File: config.mk
export PLATFORM = ihp-sg13g2
export DESIGN_NAME = kb_matrix_scanner
export DESIGN_NICKNAME = d
export VERILOG_FILES = /design/src/rtl/gomoku_kb_pkg.sv /design/src/rtl/kb_frame_decode.sv /design/src/rtl/kb_matrix_scanner.sv
export SDC_FILE = /design/constraint.sdc
export NUM_CORES = 1
export LEC_CHECK = 0
export ABC_AREA = 1
export BUFFER_PORTS_ARGS = -buffer_cell sg13g2_buf_2
export CAP_MARGIN = 20
export CORE_MARGIN = 25
export CORE_UTILIZATION = 40
export CTS_CLUSTER_SIZE = 6
export DETAILED_ROUTE_END_ITERATION = 6
export MAX_ROUTING_LAYER = Metal4
export SKIP_CTS_REPAIR_TIMING = 1
export SYNTH_ARGS = -nofsm -noshare
export SYNTH_HDL_FRONTEND = slang
export SYNTH_SLANG_ARGS = --single-unit
File: constraint.sdc
create_clock -name clk -period 7.6 [get_ports clk]
set_clock_uncertainty 0.15 [all_clocks]
set_input_delay 1.14 -clock clk [delete_from_list [all_inputs] [get_ports clk]]
set_output_delay 1.14 -clock clk [all_outputs]
set_load 0.02 [all_outputs]
File: src/rtl/gomoku_kb_pkg.sv
// Shared types and constants for the gomoku keypad scanner.
// Frame bit index is col*KB_ROWS + row, which is also the reported key code.
package gomoku_kb_pkg;

    localparam int unsigned KB_ROWS = 4;
    localparam int unsigned KB_COLS = 4;
    localparam int unsigned KB_KEYS = KB_ROWS * KB_COLS;

    typedef enum logic [1:0] {
        StIdle,
        StConfirm,
        StHeld,
        StRelease
    } kb_state_e;

    typedef enum logic [1:0] {
        FrameNone,
        FrameSingle,
        FrameMulti
    } kb_frame_e;

endpackage

File: src/rtl/kb_frame_decode.sv
// Classifies a full keypad frame as no key, exactly one key (with its index) or several keys.
module kb_frame_decode
    import gomoku_kb_pkg::*;
(
    input  logic [KB_KEYS-1:0] frame,
    output kb_frame_e          frame_class,
    output logic [3:0]         code
);

    logic [4:0] ones;

    always_comb begin
        ones = '0;
        code = '0;
        for (int i = 0; i < KB_KEYS; i++) begin
            if (frame[i]) begin
                ones = ones + 5'd1;
                code = 4'(i);
            end
        end
        if (ones == 5'd0) begin
            frame_class = FrameNone;
        end else if (ones == 5'd1) begin
            frame_class = FrameSingle;
        end else begin
            frame_class = FrameMulti;
        end
    end

endmodule

File: src/rtl/kb_matrix_scanner.sv
// 4x4 keypad scanner: column drive, row synchroniser, frame accumulation and a
// debounce FSM producing one-cycle press/release events with a key code.
module kb_matrix_scanner
    import gomoku_kb_pkg::*;
#(
    parameter int unsigned SCAN_DIV        = 2500,
    parameter int unsigned DEBOUNCE_FRAMES = 2
) (
    input  logic               clk,
    input  logic               rst,
    input  logic [KB_ROWS-1:0] keyboard_row,
    output logic [KB_COLS-1:0] keyboard_col,
    output logic               key_valid,
    output logic               key_release,
    output logic [3:0]         key_code,
    output logic               key_held
);

    localparam int unsigned    DivW      = (SCAN_DIV > 1) ? $clog2(SCAN_DIV) : 1;
    localparam logic [DivW-1:0] DivLast  = DivW'(SCAN_DIV - 1);
    localparam logic [2:0]      DebTarget = 3'(DEBOUNCE_FRAMES);

    logic [DivW-1:0]    div_cnt_q;
    logic [1:0]         col_idx_q;
    logic [KB_ROWS-1:0] row_meta_q, row_sync_q;
    logic [KB_KEYS-1:0] acc_q, frame_now;
    kb_state_e          state_q, state_d;
    logic [2:0]         cnt_q, cnt_d, cnt_inc;
    logic [3:0]         cand_q, cand_d, code_d, accept_code;
    logic               valid_d, release_d, held_d;
    logic               do_accept, do_release;
    logic               tick, frame_done;
    kb_frame_e          frame_class;
    logic [3:0]         frame_code;

    assign tick       = (div_cnt_q == DivLast);
    assign frame_done = tick && (col_idx_q == 2'd3);
    assign cnt_inc    = (cnt_q == 3'd7) ? cnt_q : cnt_q + 3'd1;

    // Current column's rows merged in, so the last column is seen on the frame-complete tick.
    always_comb begin
        frame_now = acc_q;
        frame_now[{col_idx_q, 2'b00} +: KB_ROWS] = ~row_sync_q;
    end

    kb_frame_decode u_decode (
        .frame       (frame_now),
        .frame_class (frame_class),
        .code        (frame_code)
    );

    always_ff @(posedge clk or posedge rst) begin
        if (rst) begin
            div_cnt_q    <= '0;
            col_idx_q    <= '0;
            keyboard_col <= 4'b1110;
            row_meta_q   <= '1;
            row_sync_q   <= '1;
            acc_q        <= '0;
        end else begin
            row_meta_q <= keyboard_row;
            row_sync_q <= row_meta_q;
            div_cnt_q  <= tick ? '0 : div_cnt_q + DivW'(1);
            if (tick) begin
                col_idx_q    <= col_idx_q + 2'd1;
                keyboard_col <= ~(4'b0001 << (col_idx_q + 2'd1));
                acc_q        <= frame_done ? '0 : frame_now;
            end
        end
    end

    always_comb begin
        state_d     = state_q;
        cnt_d       = cnt_q;
        cand_d      = cand_q;
        code_d      = key_code;
        held_d      = key_held;
        valid_d     = 1'b0;
        release_d   = 1'b0;
        do_accept   = 1'b0;
        do_release  = 1'b0;
        accept_code = cand_q;
        if (frame_done) begin
            unique case (state_q)
                StIdle: begin
                    if (frame_class == FrameSingle) begin
                        cand_d      = frame_code;
                        cnt_d       = 3'd1;
                        accept_code = frame_code;
                        if (DebTarget <= 3'd1) begin
                            do_accept = 1'b1;
                        end else begin
                            state_d = StConfirm;
                        end
                    end
                end
                StConfirm: begin
                    if (frame_class == FrameSingle && frame_code == cand_q) begin
                        cnt_d = cnt_inc;
                        if (cnt_inc >= DebTarget) begin
                            do_accept = 1'b1;
                        end
                    end else if (frame_class == FrameSingle) begin
                        cand_d = frame_code;
                        cnt_d  = 3'd1;
                    end else begin
                        state_d = StIdle;
                        cnt_d   = 3'd0;
                    end
                end
                StHeld: begin
                    if (frame_class == FrameNone) begin
                        cnt_d = 3'd1;
                        if (DebTarget <= 3'd1) begin
                            do_release = 1'b1;
                        end else begin
                            state_d = StRelease;
                        end
                    end
                end
                StRelease: begin
                    if (frame_class == FrameNone) begin
                        cnt_d = cnt_inc;
                        if (cnt_inc >= DebTarget) begin
                            do_release = 1'b1;
                        end
                    end else begin
                        state_d = StHeld;
                    end
                end
            endcase
        end
        if (do_accept) begin
            valid_d = 1'b1;
            code_d  = accept_code;
            held_d  = 1'b1;
            state_d = StHeld;
        end
        if (do_release) begin
            release_d = 1'b1;
            held_d    = 1'b0;
            state_d   = StIdle;
            cnt_d     = 3'd0;
        end
    end

    always_ff @(posedge clk or posedge rst) begin
        if (rst) begin
            state_q     <= StIdle;
            cnt_q       <= '0;
            cand_q      <= '0;
            key_valid   <= 1'b0;
            key_release <= 1'b0;
            key_code    <= '0;
            key_held    <= 1'b0;
        end else begin
            state_q     <= state_d;
            cnt_q       <= cnt_d;
            cand_q      <= cand_d;
            key_valid   <= valid_d;
            key_release <= release_d;
            key_code    <= code_d;
            key_held    <= held_d;
        end
    end

endmodule
==> reports/summary.md, run 1 <==
The final-report setup violation count is 0, and the initial cell density of the core is 40.80%. Setup repair after global routing left no endpoint under its margin. The total overflow left after global routing is 0. Synthesis inferred 58 register bits. The count of endpoints failing hold in the final timing report was 0. Of the cells placed in the final design, the portion with a size suffix greater than 1 is 12.30%. STA puts the critical path data arrival time at 3750 ps. The run gives 0.6986 mW as the power after layout. The tools report the max-slew violation count as 0.

The type of origin of the critical path was a flip-flop. Before antenna repair, the detailed router went through 4 iterations. The checks that failed: fanout limit. The share of synthesized area in the top cell type comes to 44.22%.

For the number of tapcells, the log shows 0. Summing the areas of all xor and xnor instances in the mapped netlist gives 4.518% of the synthesized area. For the final-layout fill cell count, the log shows 995. The most common cell after layout, fill and taps aside was nand2_1. After layout, the worst path uses 48.45% of the clock period.

The floorplan has 33 rows. After detailed routing, the number of remaining DRC violations is 0. Setup total negative slack on the finished layout was measured at 0 ps. Yosys attributes the largest share of cell area to dfrbpq_1, nand2_1, nand3_1, inv_1, nor2_1. The run finished, with violations left.

The most numerous cell type found on the critical path is nand3_1. After clock tree synthesis, the clock-pin slew on the worst setup and hold paths is 30 ps. For this design the ratio of total power to cell area is 100.1 nW/um^2. The worst path meets setup with 3918 ps of slack. In the final design database the tool counted 514 nets. The instance count after placement with tap cells included was 489. The final hold slack was 43.99 ps; the clock insertion delay at the later pin of the skew report was 330 ps.

The count of cells in the finished layout, fillers not included, comes to 512. After floorplanning, the core was sized to cover 15750 um^2. Combinational family with the most area after synthesis: simple AND/OR/NAND/NOR gates.

CTS built an H-tree with a depth of 4. Transition time at the pin with the least slew margin: 340.4 ps. The HPWL after detailed placement is 7925 um. The sequential element share of the synthesized area was 44.22%. The tools report the total routed wirelength as 10160 um. The die is 176.7 um tall. In this run, the number of DRC markers left after iteration 0 of detailed routing was 163.

The worst slew slack as a fraction of its limit came out at 86.43%. The logs give 1.709 mV for the maximum resistive drop on vdd and 2 for the maximum count of clock buffers along a single path. STA classifies the critical path endpoint as a flip-flop. Of the total synthesized cell area, the portion taken by AND, OR, NAND and NOR gates is 30.36%.

The cell sitting at the root of the clock tree is a buf_4. The min-delay analysis places its worst path in the category flip-flop to flip-flop. During placement, the flow inserted port buffers numbering 16.

The logs give 573.1 nW for the static leakage power and 17 for the number of buffers created by CTS. The tools report the number of antenna repair diodes as 0. Along the worst path, the maximum fanout reaches 8. The congestion estimate from routability-driven global placement came to 0.5871. The net count of the mapped netlist was 474; the number of global-route vias before repair was 2979.

The number of antenna violations at the first check in global routing was 0; the layout-stage area growth over the synthesis result was 8.642%. Entering global routing, the biggest net connects 17 pins. In this run the remaining antenna-violating nets after routing total 0. Cell with the largest stage delay on the worst path: nand4_1.

The final routed wire length divided by cell count is 19.84 um, and the synthesized area is 6425 um^2. The tools report the unique cell type count in the Yosys netlist as 26. The top cell types in the final layout, fill and taps aside, are nand2_1, inv_1, dfrbpq_1, nand3_1, nor2_1. Global routing used 6.562% of the available tracks. In the routed layout, each cell is associated on average with a via count of 5.807. The count of boundary I/O pins is 17, and the die footprint is 31240 um^2. The first-pass GRT wire length was 17260 um. Summing the areas of all compound-gate instances in the mapped netlist gives 12.99% of the synthesized area. Share of synthesized area spent on multiplexers: 0%. The die is 176.7 um wide. Static timing analysis puts the maximum clock frequency at 271.6 MHz.

Number of warnings printed during yosys synthesis: 1. For flop-to-flop paths, the worst setup slack is 3920 ps. The per-instance average area after synthesis was 13.73 um^2.

The tool flagged a number of max-cap violations equal to 0. Kind of critical path: flip-flop to flip-flop. The maximum cell stage delay along the critical path works out to 300 ps. The largest area contributor in the netlist was dfrbpq_1. STA puts the critical path data required time at 7660 ps.

The setup slack after placement is 3963 ps. The clock net in this run drives a total of 58 sinks. TritonCTS built the clock tree.

Summing all multi-input logic gate instances after layout gives 3075 um^2. In the final layout, flip-flops and latches occupy 2841 um^2. The run gives 2973 as the total vias in the final route. The max-fanout violation count is 1. The clock period could shrink to 3682 ps. The instance count of the mapped netlist came out at 468.
## cell families (layout without fill, tap and decap cells)
family / after synthesis / in the layout
AND/OR/NAND/NOR: 232 / 232
AO/OA/AOI/OAI: 80 / 80
buffers and inverters: 78 / 122
flip-flops: 58 / 58
XOR/XNOR: 20 / 20
## where the power goes
part / switching, mW / internal (mW)
sequential: 0.000570 / 0.411
clock: 0.0937 / 0.161
combinational: 0.0215 / 0.0105
## per-layer routing
layer / GRT usage [%] / routed length (um) / up-vias
Metal1: - / - / 1651
Metal2: 11.85 / 5376 / 1283
Metal5: - / 0 / -
Metal4: 0 / 223 / 0
Metal3: 7.553 / 4558 / 39
## state kept, by name (all words and copies together) (netlist names)
signal and count:
key_release 1, col_idx_q 2, acc_q 16, cnt_q 3, div_cnt_q 12, row_meta_q 4, key_code 4, keyboard_col 4
cand_q 4, state_q 2, key_held 1, row_sync_q 4, key_valid 1
## path summary, 6_finish.rpt
kind / cells past startpoint / startpoint / to
max: 28 / col_idx_q[0] / key_code[2]
min: 0 / row_meta_q[1] / row_sync_q[1]
max reg2reg: 28 / col_idx_q[0] / key_code[2]
min reg2reg: 0 / row_meta_q[1] / row_sync_q[1]
max in group asynchronous: 5 / rst / cand_q[2]
min in group asynchronous: 2 / rst / div_cnt_q[1]
## synth_stat cells
| master | instances |
|---|---|
| nand2_1 | 71 |
| inv_1 | 62 |
| dfrbpq_1 | 58 |
| nand3_1 | 54 |
| nor2_1 | 41 |
| o21ai_1 | 29 |
| a21oi_1 | 26 |
| nor3_1 | 21 |
| a21o_1 | 15 |
| nand2_2 | 15 |
| xnor2_1 | 15 |
| nand2b_1 | 12 |
| a21oi_2 | 10 |
| buf_1 | 10 |
| and2_1 | 5 |
| nor2b_1 | 5 |
| xor2_1 | 5 |
| nor4_1 | 4 |
| buf_8 | 3 |
| buf_2 | 1 |
| inv_2 | 1 |
| inv_4 | 1 |
| nand4_1 | 1 |
| nor2_2 | 1 |
| nor2b_2 | 1 |
| nor3_2 | 1 |
## cell type report
class | count | area share, %
Timing Repair Buffer | 35 | 4.055
Clock inverter | 6 | 0.4679
Clock buffer | 17 | 5.615
Inverter | 64 | 5.095
Sequential cell | 58 | 40.71
Multi-Input combinational cell | 332 | 44.06
## per-stage QoR
stage | utilization (%) | instance area, um^2
5_1_grt | 44.33 | 6980
3_3_place_gp | 41.63 | 6555
4_1_cts | 44.33 | 6980
3_5_place_dp | 41.63 | 6555
6_report | 44.33 | 6980
2_1_floorplan | - | 6425
## critical path, delay by kind of cell, from the launching register on
kind / cells / cell delay [ps]
XOR/XNOR: 1 / 160
buffers and inverters: 3 / 420
AND/OR/NAND/NOR: 21 / 2280
AO/OA/AOI/OAI: 3 / 330
flip-flops: 1 / 230
No activity file was read; power rests on OpenSTA's default activity.
==> run 2, diff against run 1 <==
--- a/config.mk
+++ b/config.mk
@@ -5,7 +5,7 @@
 export SDC_FILE = /design/constraint.sdc
 export NUM_CORES = 1
 export LEC_CHECK = 0
-export ABC_AREA = 1
+export ABC_AREA = 0
 export BUFFER_PORTS_ARGS = -buffer_cell sg13g2_buf_2
 export CAP_MARGIN = 20
 export CORE_MARGIN = 25
==> constraint.sdc (replaced) <==
create_clock -name clk -period 3.05 [get_ports clk]
set_clock_uncertainty 0.15 [all_clocks]
set_input_delay 0.4575 -clock clk [delete_from_list [all_inputs] [get_ports clk]]
set_output_delay 0.4575 -clock clk [all_outputs]
set_load 0.02 [all_outputs]
==> run 2 against run 1 <==
  * Area after synthesis grew 21%
  * Clock-buffer cell count is the same
  * Setup slack lost 3800 ps
  * The flow still finishes with violations (fanout limit)
  * Highest routed layer unchanged
  * Critical path type unchanged
  * Die area grew 15%
  * Wire length grew 42%
==> reports/summary.md, run 2 <==
The flow ran to the end, but the final reports show violations. The checks that failed: fanout limit. The largest area contributor in the netlist is dfrbpq_1.

The number of clock sinks is 58 (unchanged), and the cell internal power dissipation is 1.879 mW (+220%). The max-slew violation count is 0 (unchanged). The net count of the finished layout came out at 601 (+17%). The total congestion overflow after global routing came out at 0 (unchanged). The area of the core was 18940 um^2 (+20%). Count of standard-cell rows: 36 (+9.1%). The run gives 40.41 ps (-3.583 ps) as the final hold slack.

In the post-synthesis netlist, the biggest area contributors are dfrbpq_1, mux2_1, xnor2_1, nand2_1, o21ai_1. Final critical path time including I/O delays and setup: 2911 ps (-771.5 ps). The logs give 4 (unchanged) for the number of levels in the clock H-tree and 343.5 MHz (+27%) for the maximum clock frequency.

TritonCTS built the clock tree. The run gives 0 (unchanged) as the final routed DRC violation total. The flip-flop count of the largest register, all copies and words added is 16 (unchanged), and the count of cells along the worst hold path is 0 (unchanged).

The utilization after layout was 46.87% (+2.5 points); the Metal3 routed wirelength was 6091 um (+34%). The largest driver fanout on the critical path was 8 (unchanged); the proportion of layout cells with a drive suffix above 1 was 9.683% (-2.6 points). The register area was 2845 um^2 (+0.13%); the power after layout was 2.240 mW (+220%). The total vias in the final route came out at 3907 (+31%). The run gives 3070 ps (-4590 ps) as the required time of the critical path. The instance count of the mapped netlist is 524 (+12%), and the setup slack after placement is -66.19 ps (-4030 ps).

The slowest stage of the critical path is the dfrbpq_2 cell. Relative to the synthesized area, the layout overhead comes to 13.82%. The per-instance average area after synthesis is 14.89 um^2 (+8.4%), and the CTS clock-pin slew for the worst setup and hold paths is 30 ps (about the same).

The tools report the number of warnings printed during yosys synthesis as 1 (unchanged). The switching part of the total power is 16.08% (-0.48 points). The tools report the global-route total usage across every layer as 7.602% (+1.0 points). The area fraction of the dominant cell type after synthesis works out to 36.43% (-7.8 points). The tools report the worst setup slack after layout as 139.1 ps (-3779 ps).

For the total routed wirelength, the log shows 14420 um (+42%). The number of tapcells is 0 (unchanged). The maximum cell stage delay along the critical path is 230 ps (-70 ps), and the transition time at the pin with the least slew margin is 358.9 ps (+18.50 ps). The net count of the mapped netlist is 530 (+12%). The logs give 645 um (+190%) for the total length of routed Metal4 wires and 45.9% (-13 points) for the sequential share of power. The buffers plus inverters on the worst setup path is 3 (unchanged), and the number of violations of the max-capacitance limit is 0 (unchanged). In the synthesized netlist, the cells that appear most often are dfrbpq_1, nand2_1, mux2_1. Half-perimeter wire length after detailed placement: 10860 um (+37%).

The run gives 41.18% (+0.38 points) as the initial cell density of the core. For the multi-input logic area, the log shows 4396 um^2 (+43%). The violation count after the first detailed-route iteration is 310 (+90%). The largest registers in the layout are acc_q x16, div_cnt_q x12. The kind of critical path was flip-flop to flip-flop. Max-fanout violation count: 1 (unchanged).

For the worst slew slack as a fraction of its limit, the log shows 85.69% (-0.74 points). Leaving out fill and tap cells, the most frequent cell in the layout is buf_1. The share of power burned in combinational logic was 6.0% (+1.4 points). Number of buffers created by CTS: 17 (unchanged).

Final routed wire length divided by cell count: 24.07 um (+21%). For the number of nets still failing antenna checks after routing, the log shows 0 (unchanged). The static leakage power is 682.9 nW (+19%), and the port buffer count is 16 (unchanged).

The final standard cell area without fillers is 8878 um^2 (+27%). For the arrival time of data at the critical path endpoint, the log shows 2930 ps (-820 ps). The global routing usage on Metal3 was 8.279% (+0.73 points); the vertical die dimension was 189.6 um (+7.3%). The final-layout fill cell count was 1111 (+12%); the number of antenna repair diodes was 0 (unchanged). The run gives 300 ps (-30 ps) as the clock insertion delay at the later pin of the skew report. In this run the most used layer during global routing was Metal2.

The tools report the net switching power as 0.3602 mW (+210%). STA classifies the critical path startpoint as a flip-flop. The run gives 14.28% (+2.4 points) as the Metal2 capacity usage during global routing. The setup TNS is 0 ps (unchanged). The instance count after placement with tap cells included is 550 (+12%). Ranked by flip-flop count, first place goes to acc_q. By instance count, the leading cell after synthesis is dfrbpq_1. The logs give 7860 um^2 (+20%) for the area after detailed placement and 7679 um (+43%) for the total routed wire length on the Metal2 layer. The tools report the count of endpoints failing hold in the final timing report as 0 (unchanged).

Traced cell by cell, the critical path runs through buf_1, or2_1, mux2_1, a22oi_1, nor2b_1, xnor2_1, xor2_1, xnor2_1, buf_1, mux2_1, a221oi_1, a21o_1, a21oi_2, buf_1, nand2_1, mux2_1. The run gives 2.988 mV (+75%) as the maximum resistive drop on vdd. The synthesized flop and latch total works out to 58 (unchanged).

The number of standard cells in the final layout excluding fillers is 599 (+17%). The cell family contributing the most delay on the critical path is compound AO/OA/AOI/OAI gates. The run gives 32 (+23%) as the unique cell type count in the Yosys netlist.

The number of antenna violations at the first check in global routing is 0 (unchanged), and the horizontal die dimension is 189.6 um (+7.3%). The number of global-route vias before repair is 3768 (+26%), and the pin count of the biggest net entering global routing is 17 (unchanged). The sequential element share of the synthesized area is 36.43% (-7.8 points), and the power per cell area is 252.3 nW/um^2 (+150%).

CTS placed an instance of buf_8 at the clock tree root. The tools report the maximum count of clock buffers along a single path as 2 (unchanged). In the synthesized netlist the dominant register cell turns out to be dfrbpq_1.

The detailed-routing iteration count for the pre-antenna-repair pass came out at 4 (unchanged). Count of boundary I/O pins: 17 (unchanged). STA classifies the critical path endpoint as a flip-flop. For the Metal4 usage in global routing, the log shows 0.04933% (+0.049 points). The synthesized area came out at 7800 um^2 (+21%). The tools report the first-pass GRT wire length as 23100 um (+34%). The die footprint is 35970 um^2 (+15%), and the weighted congestion reported at the end of routability-driven placement is 0.5802 (-1.2%). The final-report setup violation count is 0 (unchanged). The per-cell via count in the routed design was 6.523 (+12%). The final period utilization was 95.44% (+47 points); the total number of cells along the worst setup path was 16 (-43%). The worst hold path belongs to the class flip-flop to flip-flop.

The number of cell instances on the worst register-to-register path was 16 (-43%). Power share of the clock group: 48.1% (+12 points). The top cell types in the final layout, fill and taps aside, are buf_1, dfrbpq_1, nand2_1, mux2_1, nor2_1.
==> run 2: kinds of logic after synthesis <==
kind of cell | synth area share (%)
xor+xnor | 9.491
compound gates | 11.72
buf+inv | 7.607
mux | 10.24
flops | 36.43
simple gates | 24.52
==> run 2: area by class of cell <==
type | instances | area share [%]
inverter | 25 | 1.533
sequential | 58 | 32.05
clock buffer | 17 | 8.441
clock inverter | 6 | 0.3679
multi-input combinational | 400 | 49.52
timing repair buffer | 93 | 8.093
==> run 2: path summary, 6_finish.rpt <==
check                                    from       endpoint  slack, ps
worst max-delay path             col_idx_q[1]      cand_q[0]        140
worst min-delay path            row_meta_q[2]  row_sync_q[2]         40
worst max register to register   col_idx_q[1]      cand_q[0]        140
worst min register to register  row_meta_q[2]  row_sync_q[2]         40
max in group asynchronous                 rst   div_cnt_q[9]       1840
min in group asynchronous                 rst       acc_q[7]        380
==> run 2: power groups by stage <==
stage	clock [mW]	sequential, mW	combinational, mW
after global routing	1.13	1.03	0.147
after floorplan	0	1.04	0.0948
after global placement	0	1.04	0.113
after CTS	1.10	1.03	0.115
final	1.08	1.03	0.134
after detailed placement	0	1.04	0.115
==> run 2: routing by layer <==
| metal | vias up | share of wire [%] |
|---|---|---|
| Metal1 | 1988 | - |
| Metal2 | 1794 | 53 |
| Metal3 | 125 | 42 |
| Metal4 | 0 | 4.5 |
| Metal5 | - | 0 |
==> run 2: worst register-to-register path, stage by stage (launching register included) <==
cell      delay, ps
dfrbpq_2        230
buf_1           100
or2_1           150
mux2_1          210
a22oi_1         170
nor2b_1         160
xnor2_1         160
xor2_1          210
xnor2_1         160
buf_1           130
mux2_1          180
a221oi_1        170
a21o_1          150
a21oi_2         110
buf_1           100
nand2_1          70
mux2_1          180
==> run 3, diff against run 2 <==
--- a/config.mk
+++ b/config.mk
@@ -13,6 +13,7 @@
 export CTS_CLUSTER_SIZE = 6
 export DETAILED_ROUTE_END_ITERATION = 6
 export MAX_ROUTING_LAYER = Metal4
+export PLACE_DENSITY_LB_ADDON = 0.2
 export SKIP_CTS_REPAIR_TIMING = 1
 export SYNTH_ARGS = -nofsm -noshare
 export SYNTH_HDL_FRONTEND = slang
==> run 3 against run 2 <==
  * Worst hold slack worse by 0.72 ps
  * Via count fell by 5.0%
  * Cell count decreased by 2.0%
  * Sequential share of layout area increased by 0.34 points
  * Register-to-register slack improved by 50 ps
  * The run still ends with fanout limit unresolved
  * Critical path depth grew 1
  * Core utilization down 0.55 points
  * Largest power group unchanged
  * Die area unchanged
  * Combinational power down 7%
  * Global-route usage rose by 0.14 points
==> reports/summary.md, run 3 (synthesized netlist as in run 2, its figures left out) <==
The final critical path time including I/O delays and setup works out to 2864 ps (-47.24 ps). The logs give 14290 um (-0.86%) for the total routed wirelength and 41.18% (unchanged) for the initial cell density of the core. The run finished, with violations left. The clock insertion delay at the later pin of the skew report was 300 ps (about the same). The number of global-route vias before repair was 3864 (+2.5%).

The utilization after layout was 46.32% (-0.55 points); the final standard cell area without fillers was 8774 um^2 (-1.2%). Required time of the critical path: 3080 ps (about the same). The worst register-to-register path begins at col_idx_q[1].

The flip-flop count of the largest register, all copies and words added was 16 (unchanged); the global-route total usage across every layer was 7.745% (+0.14 points). In the final layout, the registers with the most flip-flops are acc_q x16, div_cnt_q x12. The run gives 17 (unchanged) as the pin count of the biggest net entering global routing. The CTS clock-pin slew for the worst setup and hold paths is 30 ps (about the same), and the power per cell area is 254.7 nW/um^2 (+0.94%). The library cell used most frequently in the layout, excluding fill and tap cells, is dfrbpq_1. In this run the most critical hold path is launched from row_meta_q[1]. STA classifies the critical path endpoint as a flip-flop. Path type of the worst min-delay path: flip-flop to flip-flop. Relative to the synthesized area, the layout overhead comes to 12.49%. The logs give 17 (unchanged) for the count of boundary I/O pins and 683.2 nW (about the same) for the static leakage power.

The instance count after placement with tap cells included came out at 549 (-0.18%). The final-report setup violation count was 0 (unchanged); the transition time at the pin with the least slew margin was 347.3 ps (-11.52 ps). The tools report the setup slack after placement as -102.4 ps (-36.25 ps). The count of standard-cell rows came out at 36 (unchanged). The number of buffers created by CTS was 17 (unchanged); the number of levels in the clock H-tree was 4 (unchanged). The port buffer count works out to 16 (unchanged).

For the first-pass GRT wire length, the log shows 23460 um (+1.5%). The top cell types in the final layout, fill and taps aside, are dfrbpq_1, buf_1, nand2_1, mux2_1, nor2_1. The violation count after the first detailed-route iteration was 184 (-41%). The final reports fail on fanout limit. TritonCTS built the clock tree. For the arrival time of data at the critical path endpoint, the log shows 2890 ps (-40 ps). The final routed wire length divided by cell count was 24.35 um (+1.2%).

The critical path starts at col_idx_q[1]. The tools report the number of violations of the max-capacitance limit as 0 (unchanged). For the total vias in the final route, the log shows 3713 (-5.0%). The horizontal die dimension is 189.6 um (unchanged).

The largest driver fanout on the critical path was 8 (unchanged); the total congestion overflow after global routing was 0 (unchanged). The worst slew slack as a fraction of its limit is 86.15% (+0.46 points), and the vertical die dimension is 189.6 um (unchanged). For the maximum count of clock buffers along a single path, the log shows 2 (unchanged). The final period utilization was 93.89% (-1.5 points); the count of endpoints failing hold in the final timing report was 0 (unchanged). Clock tree synthesis selected as its root buffer the cell buf_8. More flip-flops sit in one register than any other, and that register is acc_q. The Metal3 routed wirelength came out at 6410 um (+5.2%). The worst setup path is of the flip-flop to flip-flop kind. The setup TNS was 0 ps (unchanged); the area after detailed placement was 7856 um^2 (about the same).

The run gives 35970 um^2 (unchanged) as the die footprint. For the worst setup slack after layout, the log shows 186.4 ps (+47.24 ps). The per-cell via count in the routed design is 6.325 (-3.0%), and the maximum clock frequency is 349.2 MHz (+1.6%).

The max-fanout violation count is 1 (unchanged). The logs give 0.5618 (-3.2%) for the weighted congestion reported at the end of routability-driven placement and 180 um (-72%) for the total length of routed Metal4 wires. The register-to-register setup slack is 190 ps (+50 ps).

The number of clock sinks is 58 (unchanged). The final routed DRC violation total came out at 0 (unchanged). The proportion of layout cells with a drive suffix above 1 is 8.859% (-0.82 points), and the number of nets still failing antenna checks after routing is 0 (unchanged).

The total routed wire length on the Metal2 layer was 7700 um (+0.27%). The number of antenna violations at the first check in global routing is 0 (unchanged). The type of origin of the critical path was a flip-flop. The run gives 18940 um^2 (unchanged) as the area of the core.

For the number of tapcells, the log shows 0 (unchanged). Setup repair after global routing left no endpoint under its margin. The net count of the finished layout was 589 (-2.0%); the number of standard cells in the final layout excluding fillers was 587 (-2.0%).

The detailed-routing iteration count for the pre-antenna-repair pass was 4 (unchanged); the maximum resistive drop on vdd was 1.820 mV (-39%). For the half-perimeter wire length after detailed placement, the log shows 11210 um (+3.3%). The max-slew violation count is 0 (unchanged), and the number of antenna repair diodes is 0 (unchanged).
## run 3: path summary, 6_finish.rpt
path                            endpoint  cells past startpoint
max in group asynchronous   div_cnt_q[3]                      4
setup reg to reg               cand_q[2]                     17
hold / removal             row_sync_q[1]                      0
hold reg to reg            row_sync_q[1]                      0
setup / recovery               cand_q[2]                     17
min in group asynchronous  row_meta_q[0]                      2
## run 3: layout make-up
cell class	instances	area (um^2)
Fill cell	1133	10170
Multi-Input combinational cell	400	4382
Sequential cell	58	2841
Clock buffer	17	749.3
Timing Repair Buffer	81	633.2
Inverter	25	136.1
Clock inverter	6	32.66
## run 3: routing by layer
metal | share of wire [%] | up-vias | global-route usage (%)
Metal1 | - | 1963 | -
Metal2 | 54 | 1703 | 14.01
Metal3 | 45 | 47 | 8.882
Metal4 | 1.3 | 0 | 0.01233
Metal5 | 0 | - | -
## run 3: where the power goes
group	internal, mW	switching [mW]
logic	0.0582	0.0664
clock network	0.789	0.293
registers	1.03	0.00119
## run 3: worst max-delay path: stages (launching register included)
cell	delay (ps)
dfrbpq_1	250
nor2b_2	170
buf_2	140
mux2_1	230
buf_1	120
inv_1	100
nor2_1	100
a221oi_1	170
buf_2	130
buf_1	80
xnor2_1	160
mux2_1	210
o21ai_1	100
and4_2	240
a21oi_2	60
buf_2	110
nand3_1	70
mux2_1	180
## run 3: stage by stage
stage	hold WS, ps	power, mW
2_1_floorplan	33.58	1.132
3_3_place_gp	33.80	1.151
3_5_place_dp	34.22	1.152
4_1_cts	40.80	2.243
5_1_grt	38.72	2.300
6_report	39.69	2.234
